### src/rtl/snf_pcrd_sched.sv
// snf_pcrd_sched: P-credit scheduler tracking free tracker entries and owed credits and issuing PCrdGrant offers
// SNF_PCRD_STATIC_PRIO_EN selects lowest-index pick instead of round-robin
module snf_pcrd_sched #(
  parameter int SRC_NUM       = 4,
  parameter int SRC_IDX_WIDTH = 2,
  parameter int TRK_NUM       = 16,
  parameter int TRK_CNT_WIDTH = 5,
  parameter int OWE_CNT_WIDTH = 4
) (
  input  logic                     clk,
  input  logic                     rst_n,
  input  logic                     run_state,
  input  logic                     rxreq_valid_s0,
  input  logic                     rxreq_allowretry_s0,
  input  logic [SRC_IDX_WIDTH-1:0] rxreq_srcidx_s0,
  input  logic                     trk_release_s1,
  input  logic                     txrsp_pcrdgrant_won_s1,
  output logic                     rxreq_retry_enable_s0,
  output logic                     pcrdgrant_valid,
  output logic [SRC_IDX_WIDTH-1:0] pcrdgrant_srcidx,
  output logic                     pcrd_owe_ovf
);
  typedef enum logic {IDLE, OFFER} state_t;
  state_t                   state;
  logic [TRK_CNT_WIDTH-1:0] free_cnt, reserved_cnt, avail;
  logic [OWE_CNT_WIDTH-1:0] owe_cnt [SRC_NUM];
  logic [SRC_NUM-1:0]       owe_nz;
  logic [SRC_IDX_WIDTH-1:0] pick;
  logic                     any_owe, retry, alloc, won, rsv_dec, same_src;
  for (genvar i = 0; i < SRC_NUM; i++) begin : g_nz
    assign owe_nz[i] = owe_cnt[i] != '0;
  end
  assign avail                 = free_cnt - reserved_cnt;
  assign any_owe               = |owe_nz;
  assign retry                 = rxreq_valid_s0 & rxreq_allowretry_s0 & ((avail == '0) | any_owe);
  assign rxreq_retry_enable_s0 = retry;
  assign alloc                 = rxreq_valid_s0 & ~retry;
  assign won                   = (state == OFFER) & txrsp_pcrdgrant_won_s1;
  assign rsv_dec               = alloc & ~rxreq_allowretry_s0 & (reserved_cnt != '0);
  assign same_src              = won & (pcrdgrant_srcidx == rxreq_srcidx_s0);
`ifdef SNF_PCRD_STATIC_PRIO_EN
  always_comb begin
    pick = '0;
    for (int i = SRC_NUM - 1; i >= 0; i--)
      if (owe_nz[i]) pick = SRC_IDX_WIDTH'(i);
  end
`else
  logic [SRC_IDX_WIDTH-1:0] rr_ptr, idx;
  // scan downwards so the entry closest to rr_ptr is the last, winning assignment
  always_comb begin
    pick = '0;
    idx  = '0;
    for (int k = SRC_NUM - 1; k >= 0; k--) begin
      idx = SRC_IDX_WIDTH'((int'(rr_ptr) + k) % SRC_NUM);
      if (owe_nz[idx]) pick = idx;
    end
  end
  always_ff @(posedge clk or negedge rst_n)
    if (!rst_n) rr_ptr <= '0;
    else if (won) rr_ptr <= (pcrdgrant_srcidx == SRC_IDX_WIDTH'(SRC_NUM - 1)) ? '0 : pcrdgrant_srcidx + 1'b1;
`endif
  always_ff @(posedge clk or negedge rst_n)
    if (!rst_n) begin
      free_cnt     <= TRK_CNT_WIDTH'(TRK_NUM);
      reserved_cnt <= '0;
    end else begin
      if (alloc & ~trk_release_s1 & (free_cnt != '0)) free_cnt <= free_cnt - 1'b1;
      else if (trk_release_s1 & ~alloc & (free_cnt != TRK_CNT_WIDTH'(TRK_NUM))) free_cnt <= free_cnt + 1'b1;
      reserved_cnt <= reserved_cnt + TRK_CNT_WIDTH'(won) - TRK_CNT_WIDTH'(rsv_dec);
    end
  // a retry and a grant on the same source cancel out
  always_ff @(posedge clk or negedge rst_n)
    if (!rst_n) begin
      for (int i = 0; i < SRC_NUM; i++) owe_cnt[i] <= '0;
      pcrd_owe_ovf <= 1'b0;
    end else begin
      for (int i = 0; i < SRC_NUM; i++) begin
        if (retry & (rxreq_srcidx_s0 == SRC_IDX_WIDTH'(i)) & ~same_src)
          owe_cnt[i] <= (&owe_cnt[i]) ? owe_cnt[i] : owe_cnt[i] + 1'b1;
        else if (won & (pcrdgrant_srcidx == SRC_IDX_WIDTH'(i)) & ~(retry & same_src))
          owe_cnt[i] <= owe_cnt[i] - 1'b1;
      end
      if (retry & (&owe_cnt[rxreq_srcidx_s0]) & ~same_src) pcrd_owe_ovf <= 1'b1;
    end
  always_ff @(posedge clk or negedge rst_n)
    if (!rst_n) begin
      state            <= IDLE;
      pcrdgrant_valid  <= 1'b0;
      pcrdgrant_srcidx <= '0;
    end else if (state == IDLE) begin
      if (run_state & any_owe & (avail != '0)) begin
        state            <= OFFER;
        pcrdgrant_valid  <= 1'b1;
        pcrdgrant_srcidx <= pick;
      end
    end else if (txrsp_pcrdgrant_won_s1) begin
      state           <= IDLE;
      pcrdgrant_valid <= 1'b0;
    end
endmodule

### config.mk
export PLATFORM = ihp-sg13g2
export DESIGN_NAME = snf_pcrd_sched
export DESIGN_NICKNAME = d
export VERILOG_FILES = /design/src/rtl/snf_pcrd_sched.sv
export SDC_FILE = /design/constraint.sdc
export NUM_CORES = 1
export LEC_CHECK = 0
export ABC_AREA = 1
export CAP_MARGIN = 15
export CORE_MARGIN = 20
export CORE_UTILIZATION = 45
export CTS_CLUSTER_SIZE = 4
export DETAILED_ROUTE_END_ITERATION = 8
export DONT_BUFFER_PORTS = 1
export GPL_ROUTABILITY_DRIVEN = 0
export GPL_TIMING_DRIVEN = 0
export PLACE_DENSITY = 0.7
export SLEW_MARGIN = 25
export SYNTH_ARGS = -nofsm -noshare
export SYNTH_HDL_FRONTEND = slang
export SYNTH_SLANG_ARGS = --single-unit
### constraint.sdc
create_clock -name clk -period 1.3 [get_ports clk]
set_input_delay 0.26 -clock clk [delete_from_list [all_inputs] [get_ports clk]]
set_output_delay 0.26 -clock clk [all_outputs]
set_load 0.005 [all_outputs]
### ihp-sg13g2_excerpts/config.mk
# From ihp-sg13g2/config.mk (excerpt)
# The design's config.mk overrides what is set with ?=.
export DONT_USE_CELLS += \
sg13g2_lgcp_1 \
sg13g2_sighold \
sg13g2_slgcp_1 \
sg13g2_dfrbp_2
export IO_PLACER_V ?= Metal2
export IO_PLACER_H ?= Metal3
export MIN_ROUTING_LAYER    ?= Metal2
export MAX_ROUTING_LAYER    ?= Metal5
### ihp-sg13g2_excerpts/tech.lef
# From ihp-sg13g2/lef/sg13g2_tech.lef (excerpt)
LAYER Metal2
  TYPE ROUTING ;
  DIRECTION VERTICAL ;
  PITCH 0.48 ;
  WIDTH 0.20 ;
END Metal2
LAYER Metal3
  TYPE ROUTING ;
  DIRECTION HORIZONTAL ;
  PITCH 0.42 ;
  WIDTH 0.20 ;
END Metal3
LAYER Metal4
  TYPE ROUTING ;
  DIRECTION VERTICAL ;
  PITCH 0.48 ;
  WIDTH 0.20 ;
END Metal4
LAYER Metal5
  TYPE ROUTING ;
  DIRECTION HORIZONTAL ;
  PITCH 0.42 ;
  WIDTH 0.20 ;
END Metal5
# From ihp-sg13g2/lef/sg13g2_stdcell.lef (excerpt)
SITE CoreSite
  CLASS CORE ;
  SIZE 0.48 BY 3.78 ;
END CoreSite
### ihp-sg13g2_excerpts/setRC.tcl
# From ihp-sg13g2/setRC.tcl (excerpt)
# kohm/um and pF/um, for estimates until the routed wires are extracted.
set_layer_rc -layer Metal2 -resistance 2.53519E-03 -capacitance 1.69121E-04
set_layer_rc -layer Metal3 -resistance 1.54329E-03 -capacitance 1.82832E-04
set_layer_rc -layer Metal4 -resistance 6.31424E-04 -capacitance 1.66454E-04
set_layer_rc -layer Metal5 -resistance 6.84051E-04 -capacitance 8.57431E-05
set_wire_rc -signal -resistance 2.07259E-03 -capacitance 1.73072E-04
set_wire_rc -clock -resistance 2.48603E-03 -capacitance 1.44812E-04
### ihp-sg13g2_excerpts/cells.lib
/* An excerpt, not the whole library; the values are those that the flow read. It holds, for a
   selection of cell families, the type with the most total area after synthesis (run 1). It also
   covers part of the worst setup path after synthesis (run 1). Some of that path's arcs have their
   delay table, in full. Of an arc's conditions, only those that set its delay on the path are kept.
   Further tables are examples, with their first few index points only. Other cells, attributes and
   tables are omitted. */
/* ihp-sg13g2/lib/sg13g2_stdcell_typ_1p20V_25C.lib */
library (sg13g2_stdcell_typ_1p20V_25C) {
  delay_model : table_lookup;
  capacitive_load_unit (1,pf);
  leakage_power_unit : "1pW";
  time_unit : "1ns";
  voltage_unit : "1V";
  nom_temperature : 25;
  nom_voltage : 1.2;
  operating_conditions (sg13g2_stdcell_typ_1p20V_25C) {
    process : 1;
    temperature : 25;
    voltage : 1.2;
  }
  lu_table_template (TIMING_DELAY_7x7ds1) {
    variable_1 : input_net_transition;
    variable_2 : total_output_net_capacitance;
  }
  power_lut_template (passive_POWER_7x1ds1) {
    variable_1 : input_transition_time;
  }
  cell (sg13g2_a22oi_1) {
    area : 10.8486;
    pin (Y) {
      direction : "output";
      function : "!((A1*A2)+(B1*B2))";
      timing () {
        related_pin : "A1";
        timing_sense : negative_unate;
        timing_type : combinational;
        when : "(A2 * B1)";
        cell_fall (TIMING_DELAY_7x7ds1) {
          index_1 ("0.0186, 0.0966, 0.174, 0.3294, 0.6408, 1.263, 2.5074");
          index_2 ("0.001, 0.0234, 0.039, 0.0648, 0.108, 0.18, 0.3");
          values ( \
            "0.0444888, 0.13967, 0.203851, 0.309468, 0.486088, 0.779738, 1.26916", \
            "0.0760862, 0.181709, 0.246306, 0.351995, 0.528418, 0.822452, 1.31172", \
            "0.0964667, 0.219119, 0.286968, 0.394017, 0.570446, 0.864198, 1.35382", \
            "0.125164, 0.278817, 0.357611, 0.473245, 0.653671, 0.947439, 1.43627", \
            "0.165257, 0.368365, 0.467166, 0.605635, 0.80794, 1.11461, 1.60538", \
            "0.218782, 0.495993, 0.626001, 0.805434, 1.05386, 1.40935, 1.93562", \
            "0.289321, 0.667657, 0.847273, 1.08691, 1.41549, 1.86299, 2.49097" \
          );
        }
      }
    }
    pin (A1) {
      direction : "input";
      capacitance : 0.00310361;
    }
    pin (A2) {
      direction : "input";
      capacitance : 0.00309569;
    }
    pin (B1) {
      direction : "input";
      capacitance : 0.00303787;
    }
    pin (B2) {
      direction : "input";
      capacitance : 0.00301539;
    }
  }
  cell (sg13g2_dfrbpq_1) {
    area : 48.9888;
    cell_leakage_power : 510.516;
    pin (Q) {
      direction : "output";
      function : "IQ";
    }
    pin (CLK) {
      direction : "input";
      capacitance : 0.00276968;
      internal_power () {
        rise_power (passive_POWER_7x1ds1) {
          index_1 ("0.0186, 0.0966");
          values ( \
            "0.0110468, 0.0106605" \
          );
        }
      }
    }
    pin (D) {
      direction : "input";
      capacitance : 0.00141962;
    }
    pin (RESET_B) {
      direction : "input";
      capacitance : 0.00508666;
    }
    ff (IQ,IQN) {
      clear : "RESET_B'";
      clocked_on : "CLK";
      next_state : "D";
    }
  }
  cell (sg13g2_inv_1) {
    area : 5.4432;
    cell_leakage_power : 63.0032;
    pin (Y) {
      direction : "output";
      function : "!(A)";
    }
    pin (A) {
      direction : "input";
      capacitance : 0.00286745;
    }
  }
  cell (sg13g2_inv_2) {
    area : 7.2576;
    pin (Y) {
      direction : "output";
      function : "!(A)";
      timing () {
        related_pin : "A";
        timing_sense : negative_unate;
        timing_type : combinational;
        cell_fall (TIMING_DELAY_7x7ds1) {
          index_1 ("0.0186, 0.0966, 0.174, 0.3294, 0.6408, 1.263, 2.5074");
          index_2 ("0.001, 0.0468, 0.078, 0.1296, 0.216, 0.36, 0.6");
          values ( \
            "0.0173028, 0.0716669, 0.106156, 0.163123, 0.258475, 0.417396, 0.68226", \
            "0.0342181, 0.117249, 0.15504, 0.213225, 0.308645, 0.46743, 0.732307", \
            "0.0429622, 0.15119, 0.195612, 0.259395, 0.357625, 0.516723, 0.781222", \
            "0.0539328, 0.201876, 0.259013, 0.336465, 0.4471, 0.613105, 0.878538", \
            "0.0687964, 0.27678, 0.354385, 0.456963, 0.594909, 0.787725, 1.07158", \
            "0.0883517, 0.380479, 0.491683, 0.632519, 0.819937, 1.06572, 1.40555", \
            "0.113438, 0.515765, 0.676644, 0.88139, 1.14059, 1.48104, 1.92428" \
          );
        }
      }
    }
    pin (A) {
      direction : "input";
      capacitance : 0.00567488;
    }
  }
  cell (sg13g2_nand2_1) {
    area : 7.2576;
    cell_leakage_power : 81.2456;
    pin (Y) {
      direction : "output";
      function : "!(A*B)";
    }
    pin (A) {
      direction : "input";
      capacitance : 0.00288593;
    }
    pin (B) {
      direction : "input";
      capacitance : 0.00297812;
    }
  }
  cell (sg13g2_nand3_1) {
    area : 9.072;
    pin (Y) {
      direction : "output";
      function : "!(A*B*C)";
      timing () {
        related_pin : "A";
        timing_sense : negative_unate;
        timing_type : combinational;
        cell_fall (TIMING_DELAY_7x7ds1) {
          index_1 ("0.0186, 0.0966, 0.174, 0.3294, 0.6408, 1.263, 2.5074");
          index_2 ("0.001, 0.0234, 0.039, 0.0648, 0.108, 0.18, 0.3");
          values ( \
            "0.0439296, 0.180243, 0.273306, 0.426913, 0.684112, 1.11264, 1.82685", \
            "0.0694206, 0.217081, 0.310674, 0.464647, 0.722055, 1.15111, 1.86538", \
            "0.0856332, 0.252329, 0.347774, 0.502035, 0.759518, 1.18809, 1.90242", \
            "0.108146, 0.311207, 0.416124, 0.575859, 0.834069, 1.2623, 1.97746", \
            "0.140848, 0.401689, 0.527262, 0.708536, 0.98259, 1.41476, 2.12781", \
            "0.187646, 0.531913, 0.692326, 0.915855, 1.23504, 1.70455, 2.43509", \
            "0.254861, 0.712685, 0.926169, 1.21319, 1.61689, 2.17871, 2.99382" \
          );
        }
      }
    }
    pin (A) {
      direction : "input";
      capacitance : 0.00287977;
    }
    pin (B) {
      direction : "input";
      capacitance : 0.00300949;
    }
    pin (C) {
      direction : "input";
      capacitance : 0.00297917;
    }
  }
  cell (sg13g2_nor2_1) {
    area : 7.2576;
    cell_leakage_power : 82.9235;
    pin (Y) {
      direction : "output";
      function : "!(A+B)";
    }
    pin (A) {
      direction : "input";
      capacitance : 0.00304068;
    }
    pin (B) {
      direction : "input";
      capacitance : 0.00291906;
    }
  }
  cell (sg13g2_xnor2_1) {
    area : 14.5152;
    cell_leakage_power : 194.767;
    pin (Y) {
      direction : "output";
      function : "!(A^B)";
    }
    pin (A) {
      direction : "input";
      capacitance : 0.00562179;
    }
    pin (B) {
      direction : "input";
      capacitance : 0.00508831;
    }
  }
}
### After elaboration in Yosys (flattened, before gate mapping)

Cells that the tools add are included.

| word-level totals | value |
|---|---|
| bits in registers | 33 |
| bits of input ports | 9 |
| output and inout port bits | 5 |
| logic and storage cells | 151 |

| cells by class | value |
|---|---|
| add/subtract/negate cells | 17 |
| magnitude comparators | 5 |
| equality and inequality tests | 13 |
| mux-type cells | 36 |
| bitwise operators | 41 |
| reductions and logical operators | 28 |

Operator list:

| operator | count |
|---|---|
| 4-bit two-way mux | 14 |
| 1-bit AND | 32 |
| 4-bit AND reduction | 5 |
| 4-bit by 1-bit adder with 4-bit output (second input constant) | 4 |
| 4-bit nonzero test | 4 |
| 4-bit by 1-bit subtractor with 4-bit output (second input constant) | 4 |
| 5-bit nonzero test | 3 |
| 2-bit by 3-bit < comparator with 1-bit output (second input constant) | 4 |
| 2-bit AND reduction | 6 |
| 2-bit nonzero test | 6 |
| 1-bit two-way mux | 10 |
| 2-bit two-way mux | 5 |
| 5-bit two-way mux | 2 |
| 2-bit inequality test (second input constant) | 5 |
| 1-bit binary-select mux with 2-bit select | 4 |
| 4-bit binary-select mux with 2-bit select | 1 |
| 2-bit equality test (second input constant) | 4 |
| 1-bit inverter | 7 |
| 5-bit by 1-bit adder with 5-bit output | 1 |
| 5-bit by 1-bit adder with 5-bit output (second input constant) | 1 |
| 5-bit logical NOT | 1 |
| 5-bit inequality test (second input constant) | 1 |
| 5-bit by 1-bit subtractor with 5-bit output | 1 |
| 5-bit by 1-bit subtractor with 5-bit output (second input constant) | 1 |
| other kinds (10) | 14 |

### Depth between registers and ports, before layout

Gate-level depths: netlist (run 1).

| depth | value |
|---|---|
| depth after elaboration | 11 |
| gate-level depth with buffers | 16 |
| gate-level depth less buffers | 15 |

### Worst setup path after synthesis (run 1)

OpenSTA, ideal clock, no wires.

| timing | value |
|---|---|
| path type | reg2reg |
| from | register free_cnt[0] |
| to | register owe_cnt[11] (netlist name) |
| setup time | 117 ps |
| arrival | 1306 ps |
| required time | 1183 ps |
| path slack | -123 ps |
| stages on the path, launching flop included | 13 |
| path buffers | 1 |
| cells stage by stage | dfrbpq_1 > xnor2_1 > nor2b_1 > nand2_2 > nand2_2 > nand3_1 > nor2_2 > inv_2 > nor2_1 > a22oi_1 > buf_4 > nand2b_1 > nand2_1 |

| between the ends | value |
|---|---|
| longest elaborated chain between the ends | 9 |

RTL lines:

| element | RTL line | RTL |
|---|---|---|
| start: declaration | 25 | `logic [TRK_CNT_WIDTH-1:0] free_cnt, reserved_cnt, avail;` |
| start signal: assignment | 64 | `free_cnt <= TRK_CNT_WIDTH'(TRK_NUM);` |
| start signal: assignment | 67 | `if (alloc & ~trk_release_s1 & (free_cnt != '0)) free_cnt <= free_cnt - 1'b1;` |
| start signal: assignment | 68 | `else if (trk_release_s1 & ~alloc & (free_cnt != TRK_CNT_WIDTH'(TRK_NUM))) free_cnt <= free_cnt + 1'b1;` |
| 5-bit subtractor (*) | 33 | `assign avail = free_cnt - reserved_cnt;` |
| 5-bit logical NOT (*) | 35 | `assign retry = rxreq_valid_s0 & rxreq_allowretry_s0 & ((avail == '0) \| any_owe);` |
| 1-bit bitwise OR (*) | 35 |  |
| 1-bit AND (*) | 35 |  |
| 1-bit AND | 80 | `else if (won & (pcrdgrant_srcidx == SRC_IDX_WIDTH'(i)) & ~(retry & same_src))` |
| 1-bit inverter | 80 |  |
| 1-bit AND | 80 |  |
| 2-bit nonzero test (no line) | n/a |  |
| 2-bit AND reduction (no line) | n/a |  |
| end signal: indexed assignment | 79 | `owe_cnt[i] <= (&owe_cnt[i]) ? owe_cnt[i] : owe_cnt[i] + 1'b1;` |
| end signal: indexed assignment | 81 | `owe_cnt[i] <= owe_cnt[i] - 1'b1;` |
| end: declaration | 26 | `logic [OWE_CNT_WIDTH-1:0] owe_cnt [SRC_NUM];` |

Every way passes the cells marked *; elsewhere a longest branch is shown, timed or not.
A chain may end at the register's enable or synchronous reset.

### Final worst setup path (run 1)

| timing | value |
|---|---|
| from | register owe_cnt[14] (netlist name) |
| to | register owe_cnt[3] (netlist name) |

| between the ends | value |
|---|---|
| longest elaborated chain between the ends | 9 |

RTL lines:

| element | RTL line | RTL |
|---|---|---|
| 4-bit nonzero test (*) | 31 | `assign owe_nz[i] = owe_cnt[i] != '0;` |
| 4-bit OR reduction (*) | 34 | `assign any_owe = \|owe_nz;` |
| 1-bit bitwise OR (*) | 35 |  |
| 1-bit AND (*) | 35 |  |
| net rxreq_retry_enable_s0 | 18 | `output logic rxreq_retry_enable_s0,` |
| 1-bit AND | 80 |  |
| 1-bit inverter | 80 |  |
| 1-bit AND | 80 |  |
| 2-bit nonzero test (no line) | n/a |  |
| 2-bit AND reduction (no line) | n/a |  |

Mark *: on every way through the listed nets, which the timed path passes. The rest lies on a longest branch.

### The excerpt's cells in the synthesized netlist (run 1)

Instances and area:

| library cell | count | total area (um2) |
|---|---|---|
| dfrbpq_1 | 33 | 1616.6 |
| nand2_1 | 65 | 471.7 |
| xnor2_1 | 23 | 333.8 |
| nor2_1 | 42 | 304.8 |
| inv_1 | 52 | 283.0 |
| nand3_1 | 19 | 172.4 |
| a22oi_1 | 7 | 75.9 |
| inv_2 | 5 | 36.3 |
| other types (18) | 117 | 1253.8 |
| all cells | 363 | 4548.4 |

### Worst setup path after synthesis (run 1), arc by arc

OpenSTA, ideal clock, no wires.

| start of the path | value |
|---|---|
| path type | reg2reg |
| clock arrival at the launching flip-flop | 0.0000 ns |

Arc by arc:

| library cell | timing arc | edges | input slew (ns) | fanout | load capacitance (pF) | cell delay (ns) | arrival at the output (ns) |
|---|---|---|---|---|---|---|---|
| dfrbpq_1 | CLK -> Q | rise -> rise | 0.0000 | 5 | 0.0262 | 0.2204 | 0.2204 |
| xnor2_1 | A -> Y | rise -> rise | 0.1145 | 1 | 0.0023 | 0.1128 | 0.3332 |
| nor2b_1 | B_N -> Y | rise -> rise | 0.0585 | 1 | 0.0057 | 0.1165 | 0.4497 |
| nand2_2 | A -> Y | rise -> fall | 0.0683 | 3 | 0.0143 | 0.0741 | 0.5238 |
| nand2_2 | A -> Y | fall -> rise | 0.0618 | 2 | 0.0058 | 0.0391 | 0.5629 |
| nand3_1 | A -> Y | rise -> fall | 0.0305 | 5 | 0.0275 | 0.2101 | 0.7730 |
| nor2_2 | B -> Y | fall -> rise | 0.2437 | 4 | 0.0169 | 0.1483 | 0.9214 |
| inv_2 | A -> Y | rise -> fall | 0.1248 | 3 | 0.0112 | 0.0580 | 0.9793 |
| nor2_1 | B -> Y | fall -> rise | 0.0408 | 1 | 0.0031 | 0.0546 | 1.0339 |
| a22oi_1 | A1 -> Y | rise -> fall | 0.0484 | 1 | 0.0036 | 0.0678 | 1.1017 |
| buf_4 | A -> X | fall -> fall | 0.0535 | 7 | 0.0223 | 0.0940 | 1.1958 |
| nand2b_1 | A_N -> Y | fall -> fall | 0.0329 | 1 | 0.0029 | 0.0766 | 1.2723 |
| nand2_1 | B -> Y | fall -> rise | 0.0369 | 1 | 0.0014 | 0.0338 | 1.3061 |

| at the end point | value |
|---|---|
| arrival | 1.3061 ns |
| required time | 1.1834 ns |
| path slack | -0.1228 ns |

==> results by group, run 1 <==
Outcome
  – Run status: complete, but fails checks
  – Violations in the final reports: negative setup slack

Clock network
  – Clock Latency Late Sink: roughly 0.23 ns
  – Clock tree from TritonCTS: built
  – Total clock buffers created by CTS: 9
  – Number of sinks handled by clock tree synthesis: 33
  – Root Buffer: sg13g2_buf_4
  – Clock-pin slew on the worst setup and hold paths: 0.04 ns
  – CTS Buffer Depth: 2
  – Deepest level of the CTS H-tree: 3
  – Hold buffer count at CTS: 0

Critical path
  – Critical path endpoint category: flip-flop
  – FF-to-FF setup slack: -0.16 ns
  – Cells on worst reg2reg path: 14
  – Reg-to-Reg Start: owe_cnt[14]$_DFFE_PN0P_
  – Cell family with the largest share of critical-path delay: simple AND/OR/NAND/NOR gates
  – Delay of the slowest critical-path stage: 0.20 ns
  – Critical path cell sequence: inv_2, nand2_2, nor2_2, nand2_2, nor2_2, a21oi_2, nand2b_1, nand2_2, inv_2, a21oi_2, nor2_2, buf_1, nand3_1, nand2_1
  – Req. time, crit path: around 1.4 ns
  – Total buffers and inverters traversed by the critical path: 3
  – Worst flop-to-flop path endpoint: owe_cnt[3]$_DFFE_PN0P_
  – Arrival time at the worst endpoint: between 1.5 and 2 ns
  – Slowest-stage cell, CP: sg13g2_dfrbpq_2
  – Class of the most critical setup path: reg2reg
  – Largest fanout of any net on the critical path: 6
  – Launching element type of the critical path: flip-flop

Timing
  – Ratio of final minimum period to clock period: 1.123
  – Highest attainable clock frequency: a little under 700 MHz
  – Number of setup violations in the final report: 26
  – Unrepaired setup endpoints after global routing: true
  – Max-fanout violation count: 0
  – Hold Vio Cnt, Final: 0
  – Final clock skew: roughly 0.0041 ns
  – Least-Margin Pin Slew: 0.2128 ns
  – Fin worst setup slack: -0.1605 ns
  – Time the final worst path needs with I/O delays and setup: approximately 1.5 ns
  – Worst relative slew slack: 0.9151
  – Number of pins exceeding their max-slew limit in the final report: 0

GRT
  – Number of global-route vias before repair: ~2.4k
  – GRT Overall Usage: 0.06240
  – Wire length of the first global-routing pass: approximately 14000 µm
  – Gr ovfl total: 0
  – Initial antenna violation count: 0
  – Maximum number of pins on one net before global-route repair: 34

Logic synthesis
  – Cell area after technology mapping: around 4500 µm²
  – Number of distinct standard cells referenced by the synthesized netlist: 26
  – Synthesized netlist net count: about 370
  – Syn. warnings: 1
  – Synthesized flop and latch total: 33
  – Fraction of synthesized cell area taken by the top area cell type: 0.3554
  – Library cell occupying the most area in the post-synthesis netlist: sg13g2_dfrbpq_1
  – Sequential cell area fraction in the yosys report: 0.3554
  – Mean cell area of the mapped netlist: 12.53 µm²
  – Largest cells by area after synthesis: sg13g2_dfrbpq_1, sg13g2_nand2_1, sg13g2_xnor2_1, sg13g2_nor2_1, sg13g2_inv_1
  – Cell count after synthesis: 363

Layout
  – Nets@finish: about 460
  – Layout overhead on the synthesized area: 26.05%
  – Seq. cell area: ~1700 µm²
  – Final Cell Area: 5734 µm²
  – ANT cells: 0
  – Multi-input gate area in the final layout: about 2800 µm²
  – Number of fill cells: between 500 and 600
  – Utilization after layout: 0.6048
  – Number of cells in the finished layout apart from fillers: 457
  – Fraction of final layout cells sized beyond drive strength 1: 0.3392

Detailed routing
  – First-pass iteration count of the detailed router: 4
  – Antenna-violating nets left: 0
  – Post-detailed-routing wire length: 9139 µm
  – Post-DR wirelength/cell: around 20 µm
  – Vias/cell: 5.538
  – Total number of vias: ~2.5k
  – DRC errors left: 0
  – First DRT Iteration DRCs: 117

Die
  – Floorplan die area: a little under 20000 µm²
  – Vert. Die Dim: between 100 and 150 µm
  – Number of standard-cell rows in the floorplan: 25
  – Die width: around 140 µm
  – Initial Util: 0.4798
  – Number of well taps: 0
  – Number of top-level design ports: 14
  – Core area: between 9000 and 10000 µm²

Hold path
  – Hold path endpoint: state$_DFF_PN0_
  – Source of the worst hold timing path: txrsp_pcrdgrant_won_s1
  – Hold path depth: 1
  – Path category of the worst min-delay check: in2reg

Placement
  – Input/output buffers: 0
  – Final HPWL from detailed placement: about 5700 µm
  – Pre-CTS setup slack: -0.5090 ns
  – Placed cells: 364
  – Instance area after placement: between 4000 and 5000 µm²

Flow run
  – Number of max-cap violations: 0

Power and ir drop
  – Largest voltage drop on the vdd net: between 0.01 and 0.015 V
  – Leakage power total: approximately 0.27 µW
  – Pwr/cell area: 973.7 nW/µm²
-- cell families after synthesis --
group / count (synthesis) / synth area share
simple gates: 187 / 0.3466
buf+inv: 60 / 0.08178
compound gates: 51 / 0.1124
flops: 33 / 0.3554
xor+xnor: 30 / 0.09574
mux: 2 / 0.007978
-- layer usage --
metal	share of wire	wire length, µm	GRT usage
Metal5	0	0	0
Metal4	0.027	249	0
Metal3	0.41	3736	0.09795
Metal2	0.56	5153	0.1593
-- layout by cell type (no fill, tap or decap), types with 2 or more instances in the layout --
| master | count |
|---|---|
| sg13g2_a21oi_1 | 10 |
| sg13g2_a21oi_2 | 17 |
| sg13g2_a22oi_1 | 7 |
| sg13g2_and2_1 | 3 |
| sg13g2_and2_2 | 2 |
| sg13g2_buf_1 | 69 |
| sg13g2_buf_2 | 5 |
| sg13g2_buf_4 | 12 |
| sg13g2_buf_8 | 3 |
| sg13g2_dfrbpq_1 | 9 |
| sg13g2_dfrbpq_2 | 24 |
| sg13g2_inv_1 | 44 |
| sg13g2_inv_2 | 14 |
| sg13g2_inv_4 | 5 |
| sg13g2_nand2_1 | 36 |
| sg13g2_nand2_2 | 33 |
| sg13g2_nand2b_1 | 5 |
| sg13g2_nand3_1 | 19 |
| sg13g2_nand4_1 | 7 |
| sg13g2_nor2_1 | 25 |
| sg13g2_nor2_2 | 29 |
| sg13g2_nor2b_1 | 13 |
| sg13g2_nor2b_2 | 3 |
| sg13g2_nor3_1 | 6 |
| sg13g2_nor4_2 | 3 |
| sg13g2_o21ai_1 | 16 |
| sg13g2_xnor2_1 | 23 |
| sg13g2_xor2_1 | 7 |
-- sequential cells by signal (all words and copies together), names as in the netlist --
name              cells
pcrdgrant_srcidx      2
rr_ptr                2
state                 1
pcrdgrant_valid       1
pcrd_owe_ovf          1
free_cnt              5
reserved_cnt          5
owe_cnt              16
-- per-stage QoR --
step | TNS, ns | hold WS, ns | total power, µW
2_1_floorplan | -0.5700 | 0.2709 | 3936
3_3_place_gp | -6.367 | 0.2884 | 4228
3_5_place_dp | -8.285 | 0.2980 | 4293
4_1_cts | -2.343 | 0.09505 | 5245
5_1_grt | -5.781 | 0.08269 | 5924
6_report | -3.107 | 0.1023 | 5583
-- repair_timing --
| item | 4_1_cts | 5_1_grt |
|---|---|---|
| pin swaps | 34 | 33 |
| setup buffers | 62 | 23 |
| setup endpoints to repair | 24 | 29 |
| gates resized for setup | 62 | 44 |
-- cells in the mapped netlist --
| library cell | instances |
|---|---|
| sg13g2_nand2b_1 | 6 |
| sg13g2_buf_8 | 1 |
| sg13g2_nor2_1 | 42 |
| sg13g2_nand3_1 | 19 |
| sg13g2_buf_4 | 2 |
| sg13g2_nor4_2 | 2 |
| sg13g2_inv_1 | 52 |
| sg13g2_a22oi_1 | 7 |
| sg13g2_o21ai_1 | 16 |
| sg13g2_a21o_1 | 1 |
| sg13g2_and2_1 | 5 |
| sg13g2_nand4_1 | 7 |
| sg13g2_nor2b_2 | 1 |
| sg13g2_a21oi_2 | 6 |
| sg13g2_inv_2 | 5 |
| sg13g2_nand2_1 | 65 |
| sg13g2_nor2b_1 | 15 |
| sg13g2_mux2_1 | 2 |
| sg13g2_dfrbpq_1 | 33 |
| sg13g2_a21oi_1 | 21 |
| sg13g2_nand2_2 | 4 |
| sg13g2_nor2_2 | 12 |
| sg13g2_nor4_1 | 2 |
| sg13g2_xor2_1 | 7 |
| sg13g2_xnor2_1 | 23 |
| sg13g2_nor3_1 | 7 |
-- worst max-delay path by stage --
stage | slack, ns | cells after the start | from | endpoint
2_1_floorplan | -0.07 | 12 | free_cnt[0]$_DFFE_PN0P_ | owe_cnt[11]$_DFFE_PN0P_
3_3_place_gp | -0.45 | 12 | txrsp_pcrdgrant_won_s1 | owe_cnt[13]$_DFFE_PN0P_
3_5_place_dp | -0.51 | 11 | txrsp_pcrdgrant_won_s1 | owe_cnt[5]$_DFFE_PN0P_
4_1_cts | -0.13 | 14 | reserved_cnt[1]$_DFF_PN0_ | owe_cnt[1]$_DFFE_PN0P_
5_1_grt | -0.27 | 16 | owe_cnt[1]$_DFFE_PN0P_ | free_cnt[3]$_DFFE_PN0P_
6_report | -0.16 | 14 | owe_cnt[14]$_DFFE_PN0P_ | owe_cnt[3]$_DFFE_PN0P_
-- report_power, final --
group / internal [µW] / switching [µW]
Clock: 270 / 279
Combinational: 1220 / 1410
Sequential: 2110 / 289
-- layout make-up --
cell class / count / area share
Buffer: 2 / 0.005063
Timing Repair Buffer: 79 / 0.1180
Clock inverter: 7 / 0.006646
Sequential cell: 33 / 0.2896
Multi-Input combinational cell: 270 / 0.4924
Inverter: 57 / 0.06551
Clock buffer: 9 / 0.02278
(Power assumes the default switching activity.)
==> run 2: changes to the inputs <==
Settings changed: ABC_AREA 1 to not set, CAP_MARGIN 15 to 20, CORE_ASPECT_RATIO set to 0.9.
==> run 2 against run 1 <==
The run still ends with negative setup slack unresolved. Worst setup slack lost 0.082 ns. Total power fell by 18%. Area after synthesis down 7.2%. Critical endpoint is now owe_cnt[6]$_DFFE_PN0P_. Largest cell class unchanged.
==> results by group, run 2 <==
Outcome
  – Run status: complete, but fails checks
  – Violations in the final reports: negative setup slack

Layout
  – Number of flip-flops under the largest register name: 16 (unchanged)
  – Nets@finish: 348 (-25%)
  – Largest reg by FF count: owe_cnt
  – Fraction of final layout cells sized beyond drive strength 1: 0.1831 (-0.1560)
  – Layout overhead on the synthesized area: 19.56%
  – Utilization after layout: 0.5703 (-0.03444)
  – Most common library cell in the layout ignoring fill and taps: sg13g2_buf_1
  – Biggest regs: owe_cnt: 16 flops, free_cnt: 5 flops, reserved_cnt: 5 flops
  – Most frequent cells in the layout: sg13g2_buf_1, sg13g2_o21ai_1, sg13g2_dfrbpq_1
  – Multi-input gate area in the final layout: 2471 µm² (-12%)
  – ANT cells: 0 (unchanged)
  – Number of fill cells: 493 (-3.0%)
  – Seq. cell area: 1631 µm² (-1.7%)

Critical path
  – Largest fanout of any net on the critical path: 8 (+2)
  – Cell family with the largest share of critical-path delay: buffers and inverters
  – Launching element type of the critical path: flip-flop
  – Critical path cell sequence: buf_8, nor4_2, nand4_1, buf_4, buf_16, a221oi_1, buf_2, buf_8, nand3b_1, o21ai_1, a22oi_1
  – Critical path endpoint category: flip-flop
  – Req. time, crit path: 1.40 ns (about the same)
  – Total buffers and inverters traversed by the critical path: 5 (+2)
  – Slowest-stage cell, CP: sg13g2_dfrbpq_2
  – Crit path top cell by count: sg13g2_buf_8
  – Delay of the slowest critical-path stage: 0.19 ns (about the same)
  – Arrival time at the worst endpoint: 1.65 ns (+0.08 ns)
  – Class of the most critical setup path: reg2reg

Power and ir drop
  – Leakage power total: 0.2666 µW (-1.0%)
  – Pwr/cell area: 907.4 nW/µm² (-6.8%)
  – Largest voltage drop on the vdd net: 0.008315 V (-21%)

Clock network
  – CTS Buffer Depth: 2 (unchanged)
  – Clock-pin slew on the worst setup and hold paths: 0.04 ns (about the same)
  – Hold buffer count at CTS: 0 (unchanged)
  – Deepest level of the CTS H-tree: 3 (unchanged)
  – Number of sinks handled by clock tree synthesis: 33 (unchanged)
  – Total clock buffers created by CTS: 9 (unchanged)
  – Clock Latency Late Sink: 0.23 ns (about the same)
  – Clock tree from TritonCTS: built
  – Root Buffer: sg13g2_buf_4

Placement
  – Final HPWL from detailed placement: 5393 µm (-5.6%)
  – Pre-CTS setup slack: -0.7241 ns (-0.2151 ns)
  – Input/output buffers: 0 (unchanged)

Die
  – Core area: 8847 µm² (-6.7%)
  – Vert. Die Dim: 131.9 µm (-6.2%)
  – Initial Util: 0.4770 (-0.002778)
  – Number of standard-cell rows in the floorplan: 23 (-8.0%)
  – Floorplan die area: 18740 µm² (-5.1%)
  – Die width: 142.1 µm (+1.1%)
  – Number of well taps: 0 (unchanged)
  – Number of top-level design ports: 14 (unchanged)

Timing
  – Unrepaired setup endpoints after global routing: true
  – Hold Vio Cnt, Final: 0 (unchanged)
  – Max-fanout violation count: 0 (unchanged)
  – Least-Margin Pin Slew: 0.2915 ns (+0.07874 ns)
  – Worst relative slew slack: 0.8837 (-0.03140)
  – Fin worst setup slack: -0.2429 ns (-0.08240 ns)
  – Highest attainable clock frequency: 648.1 MHz (-5.3%)
  – Number of pins exceeding their max-slew limit in the final report: 0 (unchanged)
  – Time the final worst path needs with I/O delays and setup: 1.543 ns (+0.08240 ns)
  – Ratio of final minimum period to clock period: 1.187 (+0.06338)
  – Number of setup violations in the final report: 27 (+3.8%)
  – Final clock skew: 0.005198 ns (+0.001139 ns)

GRT
  – Number of global-route vias before repair: 2162 (-11%)
  – Maximum number of pins on one net before global-route repair: 34 (unchanged)
  – Wire length of the first global-routing pass: 13200 µm (-6.6%)
  – Gr ovfl total: 0 (unchanged)
  – GRT Overall Usage: 0.06241 (about the same)
  – Initial antenna violation count: 0 (unchanged)

Logic synthesis
  – Fraction of synthesized cell area taken by the top area cell type: 0.3831 (+0.02765)
  – Top flip-flop cell by instance count after synthesis: sg13g2_dfrbpq_1
  – Library cell occupying the most area in the post-synthesis netlist: sg13g2_dfrbpq_1
  – Most common library cells after synthesis: sg13g2_dfrbpq_1, sg13g2_o21ai_1, sg13g2_nand2_1
  – Mean cell area of the mapped netlist: 15.07 µm² (+20%)
  – Syn. warnings: 1 (unchanged)
  – Sequential cell area fraction in the yosys report: 0.3831 (+0.02765)
  – Cell area after technology mapping: 4220 µm² (-7.2%)
  – Synthesized flop and latch total: 33 (unchanged)
  – Synthesized netlist net count: 289 (-22%)
  – Largest cells by area after synthesis: sg13g2_dfrbpq_1, sg13g2_o21ai_1, sg13g2_mux2_1, sg13g2_nand2_1, sg13g2_xor2_1
  – Cell count after synthesis: 280 (-23%)
  – Cell with the most instances after synthesis: sg13g2_dfrbpq_1
  – Number of distinct standard cells referenced by the synthesized netlist: 32 (+23%)

Detailed routing
  – First-pass iteration count of the detailed router: 4 (unchanged)
  – Post-DR wirelength/cell: 24.26 µm (+21%)
  – DRC errors left: 0 (unchanged)
  – Vias/cell: 6.509 (+18%)
  – Post-detailed-routing wire length: 8347 µm (-8.7%)
  – Antenna-violating nets left: 0 (unchanged)
  – First DRT Iteration DRCs: 134 (+15%)
  – Total number of vias: 2239 (-12%)

Hold path
  – Path category of the worst min-delay check: in2reg

Flow run
  – Number of max-cap violations: 0 (unchanged)
run 2: cell types whose count changed in the layout (fill, tap and decap cells not counted), moves of 14 or more:
cell / change
sg13g2_inv_1: -21
sg13g2_nor2_2: -28
sg13g2_dfrbpq_2: -16
sg13g2_inv_2: -14
sg13g2_nand2_2: -30
sg13g2_xnor2_1: -14
sg13g2_buf_1: -34
sg13g2_dfrbpq_1: +16
sg13g2_nand2_1: -17
run 2: kinds of logic (layout without fill, tap and decap cells):
logic type      Yosys count  in the layout  share of synthesized area
xor+xnor                 20             20                    0.06879
simple gates            128            128                     0.2975
flops                    33             33                     0.3831
buf+inv                  29             93                    0.05030
compound gates           58             58                     0.1440
mux                      12             12                    0.05632
run 2: final timing paths:
check / slack, ns / cells after the start / startpoint / end
worst min register to register: 0.32 / 1 / reserved_cnt[3]$_DFF_PN0_ / reserved_cnt[3]$_DFF_PN0_
worst min-delay path: 0.11 / 1 / txrsp_pcrdgrant_won_s1 / state$_DFF_PN0_
min in group asynchronous: 0.13 / 0 / rst_n / free_cnt[0]$_DFFE_PN0P_
worst max register to register: -0.24 / 11 / owe_cnt[0]$_DFFE_PN0P_ / owe_cnt[6]$_DFFE_PN0P_
worst max-delay path: -0.24 / 11 / owe_cnt[0]$_DFFE_PN0P_ / owe_cnt[6]$_DFFE_PN0P_
max in group asynchronous: 1.14 / 0 / rst_n / reserved_cnt[1]$_DFF_PN0_
run 2: where the power goes:
part | switching (µW) | internal (µW) | total [µW]
logic | 857 | 907 | 1760
clock network | 259 | 269 | 528
registers | 316 | 1970 | 2290
run 2: timing repair:
| action | in CTS | in global routing |
|---|---|---|
| gates resized for setup | 46 | 13 |
| setup buffers | 83 | 11 |
| endpoints found under the setup margin | 27 | 27 |
| pin swaps | 24 | 17 |
run 2: metal layers:
metal | GRT usage | vias up | routed length [µm]
Metal5 | 0 | - | 50
Metal4 | 0.0004922 | 5 | 399
Metal3 | 0.09272 | 67 | 3429
Metal2 | 0.1644 | 1001 | 4466
Metal1 | - | 1166 | -
run 2: area by class of cell:
class	count	share of cell area
inverter	16	0.01726
buffer	7	0.01294
clock inverter	7	0.007551
multi-input combinational	218	0.4898
clock buffer	9	0.02589
sequential	33	0.3233
timing repair buffer	54	0.1233
run 2: per-stage QoR:
stage	instances	setup TNS, ns	power (µW)	instance area (µm²)	hold slack, ns
2_1_floorplan	280	-0.7780	3407	4273	0.2835
3_3_place_gp	280	-5.974	3658	4273	0.3010
3_5_place_dp	293	-13.04	3776	4367	0.2672
4_1_cts	340	-2.868	4514	4952	0.09526
5_1_grt	344	-6.201	4833	5046	0.08487
6_report	344	-3.864	4579	5046	0.1133
==> run 3: changes to the inputs <==
Settings changed: PLACE_DENSITY 0.7 to 0.68, REMOVE_ABC_BUFFERS set to 1.
Clock period 1.3 ns to 1.9 ns, I/O delays scaled along.
==> run 3 against run 2 <==
The flow now finishes without violations. Total power is 38% lower. Hold slack better by 0.12 ns. Via count is 6.4% lower. Non-clock buffer count is 36 lower.
==> results by group, run 3 (same netlist as run 2, synthesis figures left out) <==
Die
  – Vert. Die Dim: 131.9 µm (unchanged)
  – Floorplan die area: 18740 µm² (unchanged)
  – Number of standard-cell rows in the floorplan: 23 (unchanged)
  – Number of top-level design ports: 14 (unchanged)
  – Core area: 8847 µm² (unchanged)
  – Die width: 142.1 µm (unchanged)
  – Initial Util: 0.4770 (unchanged)
  – Number of well taps: 0 (unchanged)

Hold path
  – Source of the worst hold timing path: txrsp_pcrdgrant_won_s1
  – Hold path depth: 1 (unchanged)
  – Hold path endpoint: state$_DFF_PN0_
  – Path category of the worst min-delay check: in2reg

Timing
  – Ratio of final minimum period to clock period: 0.9790
  – Fin Setup TNS: 0 ns (+3.864 ns)
  – Number of pins exceeding their max-slew limit in the final report: 0 (unchanged)
  – Unrepaired setup endpoints after global routing: true
  – Time the final worst path needs with I/O delays and setup: around 1.9 ns
  – Hold Vio Cnt, Final: 0 (unchanged)
  – Worst relative slew slack: 0.8410 (-0.04271)
  – Final clock skew: 0.005182 ns (-0.00001553 ns)
  – Least-Margin Pin Slew: 0.3986 ns (+0.1071 ns)
  – Highest attainable clock frequency: around 540 MHz
  – Fin worst setup slack: 0.03993 ns (+0.2828 ns)
  – Max-fanout violation count: 0 (unchanged)
  – Number of setup violations in the final report: 0 (-100%)

Power and ir drop
  – Switching power as a share of total power: 0.3172 (+0.004381)
  – Sequential share of power: 0.546 (+0.047)
  – Switching power of the nets: 902.4 µW (-37%)
  – Relative contribution of the clock network to total power: 0.129 (+0.014)
  – Leakage power total: 0.2902 µW (+8.9%)
  – Largest voltage drop on the vdd net: 0.007439 V (-11%)
  – Cell internal power dissipation: 1942 µW (-38%)
  – Pwr/cell area: 638.4 nW/µm² (-30%)
  – Portion of total power attributed to combinational logic: 0.325 (-0.060)

GRT
  – Number of global-route vias before repair: 2054 (-5.0%)
  – Initial antenna violation count: 0 (unchanged)
  – GRT Overall Usage: 0.05651 (-0.005894)
  – Wire length of the first global-routing pass: 12030 µm (-8.9%)
  – Maximum number of pins on one net before global-route repair: 34 (unchanged)
  – Gr ovfl total: 0 (unchanged)

Layout
  – Fraction of final layout cells sized beyond drive strength 1: 0.05844 (-0.1247)
  – Layout overhead on the synthesized area: 5.589%
  – Largest reg by FF count: owe_cnt
  – Nets@finish: 312 (-10%)
  – Number of flip-flops under the largest register name: 16 (unchanged)
  – Number of fill cells: 524 (+6.3%)
  – ANT cells: 0 (unchanged)
  – Biggest regs: owe_cnt: 16 flops, free_cnt: 5 flops, reserved_cnt: 5 flops
  – Most frequent cells in the layout: sg13g2_dfrbpq_1, sg13g2_o21ai_1, sg13g2_inv_1
  – Most common library cell in the layout ignoring fill and taps: sg13g2_dfrbpq_1

Detailed routing
  – Vias/cell: 6.805 (+4.6%)
  – Sum of Metal4 wire segment lengths after detailed routing: 255 µm (-36%)
  – Top Layer Used: Metal5
  – Post-DR wirelength/cell: 23.91 µm (-1.5%)
  – First DRT Iteration DRCs: 93 (-31%)
  – DRC errors left: 0 (unchanged)
  – Metal2 wire length: 3700 µm (-17%)
  – First-pass iteration count of the detailed router: 4 (unchanged)
  – Post-detailed-routing wire length: 7364 µm (-12%)
  – Antenna-violating nets left: 0 (unchanged)
  – Routed wl Metal3: 3397 µm (-0.93%)
  – Total number of vias: 2096 (-6.4%)

Placement
  – Pre-CTS setup slack: 0.03545 ns (+0.7595 ns)
  – Final HPWL from detailed placement: 5192 µm (-3.7%)
  – Input/output buffers: 0 (unchanged)

Clock network
  – Clock Latency Late Sink: 0.23 ns (about the same)
  – CTS Buffer Depth: 2 (unchanged)
  – Root Buffer: sg13g2_buf_4
  – Number of sinks handled by clock tree synthesis: 33 (unchanged)
  – Clock tree from TritonCTS: built
  – Deepest level of the CTS H-tree: 3 (unchanged)
  – Clock-pin slew on the worst setup and hold paths: 0.04 ns (about the same)
  – Total clock buffers created by CTS: 9 (unchanged)
  – Hold buffer count at CTS: 0 (unchanged)

Critical path
  – Cells on worst reg2reg path: 9 (-2)
  – FF-to-FF setup slack: 0.12 ns (+0.36 ns)
  – Worst flop-to-flop path endpoint: free_cnt[2]$_DFFE_PN0P_
  – Class of the most critical setup path: reg2out
  – Reg-to-Reg Start: owe_cnt[4]$_DFFE_PN0P_
  – Critical path endpoint category: output port
  – Largest fanout of any net on the critical path: 8 (unchanged)
  – Launching element type of the critical path: flip-flop
  – Req. time, crit path: 1.52 ns (+0.12 ns)
  – Arrival time at the worst endpoint: 1.48 ns (-0.17 ns)

Outcome
  – Run status: finished, final reports clean

Flow run
  – Number of max-cap violations: 0 (unchanged)
## run 3: cell types whose count changed in the layout (fill, tap and decap cells not counted), moves of 8 or more
cell             delta
sg13g2_buf_2        -9
sg13g2_buf_8       -10
sg13g2_dfrbpq_2     -8
sg13g2_dfrbpq_1     +8
sg13g2_buf_1       -13
## run 3: through the flow
| stage | hold slack (ns) | util | instances | area (µm²) | power [µW] |
|---|---|---|---|---|---|
| 6_report | 0.2363 | 0.5037 | 308 | 4456 | 2845 |
| 5_1_grt | 0.2162 | 0.5037 | 308 | 4456 | 3031 |
| 4_1_cts | 0.2233 | 0.4932 | 296 | 4364 | 2843 |
| 3_5_place_dp | 0.2832 | 0.4727 | 279 | 4182 | 2464 |
| 3_3_place_gp | 0.2998 | 0.4629 | 267 | 4095 | 2390 |
| 2_1_floorplan | 0.2835 | - | 267 | 4095 | 2217 |
## run 3: final cells by class
| class | instances | area (µm²) | share of cell area |
|---|---|---|---|
| clock inverter | 7 | 38.10 | 0.008550 |
| multi-input combinational | 218 | 2397 | 0.5379 |
| inverter | 16 | 87.09 | 0.01954 |
| clock buffer | 9 | 130.6 | 0.02932 |
| sequential | 33 | 1617 | 0.3628 |
| timing repair buffer | 25 | 186.9 | 0.04194 |
## run 3: worst max-delay path by stage
stage,start,endpoint,slack (ns),depth (start not counted)
global route,owe_cnt[12]$_DFFE_PN0P_,rxreq_retry_enable_s0,-0.06,6
detailed placement,owe_cnt[1]$_DFFE_PN0P_,owe_cnt[13]$_DFFE_PN0P_,0.04,8
floorplan,owe_cnt[12]$_DFFE_PN0P_,owe_cnt[11]$_DFFE_PN0P_,0.24,6
CTS,owe_cnt[8]$_DFFE_PN0P_,rxreq_retry_enable_s0,0.008,6
global placement,owe_cnt[12]$_DFFE_PN0P_,owe_cnt[13]$_DFFE_PN0P_,-0.11,6
finish,owe_cnt[4]$_DFFE_PN0P_,rxreq_retry_enable_s0,0.04,6
## run 3: power by group through the flow
| stage | registers, µW | logic, µW | clock network (µW) |
|---|---|---|---|
| floorplan | 1580 | 638 | 0 |
| global placement | 1670 | 719 | 0 |
| detailed placement | 1570 | 898 | 0 |
| CTS | 1560 | 910 | 376 |
| global route | 1590 | 1030 | 411 |
| finish | 1550 | 924 | 368 |
## run 3: worst max-delay path: stages (launching register included)
cell and delay [ns]:
sg13g2_dfrbpq_1 0.19, sg13g2_buf_1 0.16, sg13g2_nor4_2 0.24, sg13g2_nand4_1 0.22, sg13g2_buf_1 0.19, sg13g2_a21oi_2 0.15
sg13g2_nor2_1 0.10
## run 3: repair_timing
item	in CTS	in global routing
resized for setup	1	0
setup buffers	1	12
endpoints found under the setup margin	1	9
pin swaps	3	4
## run 3: per-layer routing
layer | GRT usage | vias to the layer above
Metal1 | - | 1085
Metal4 | 0 | 3
Metal5 | 0 | -
Metal3 | 0.09349 | 45
Metal2 | 0.1371 | 963
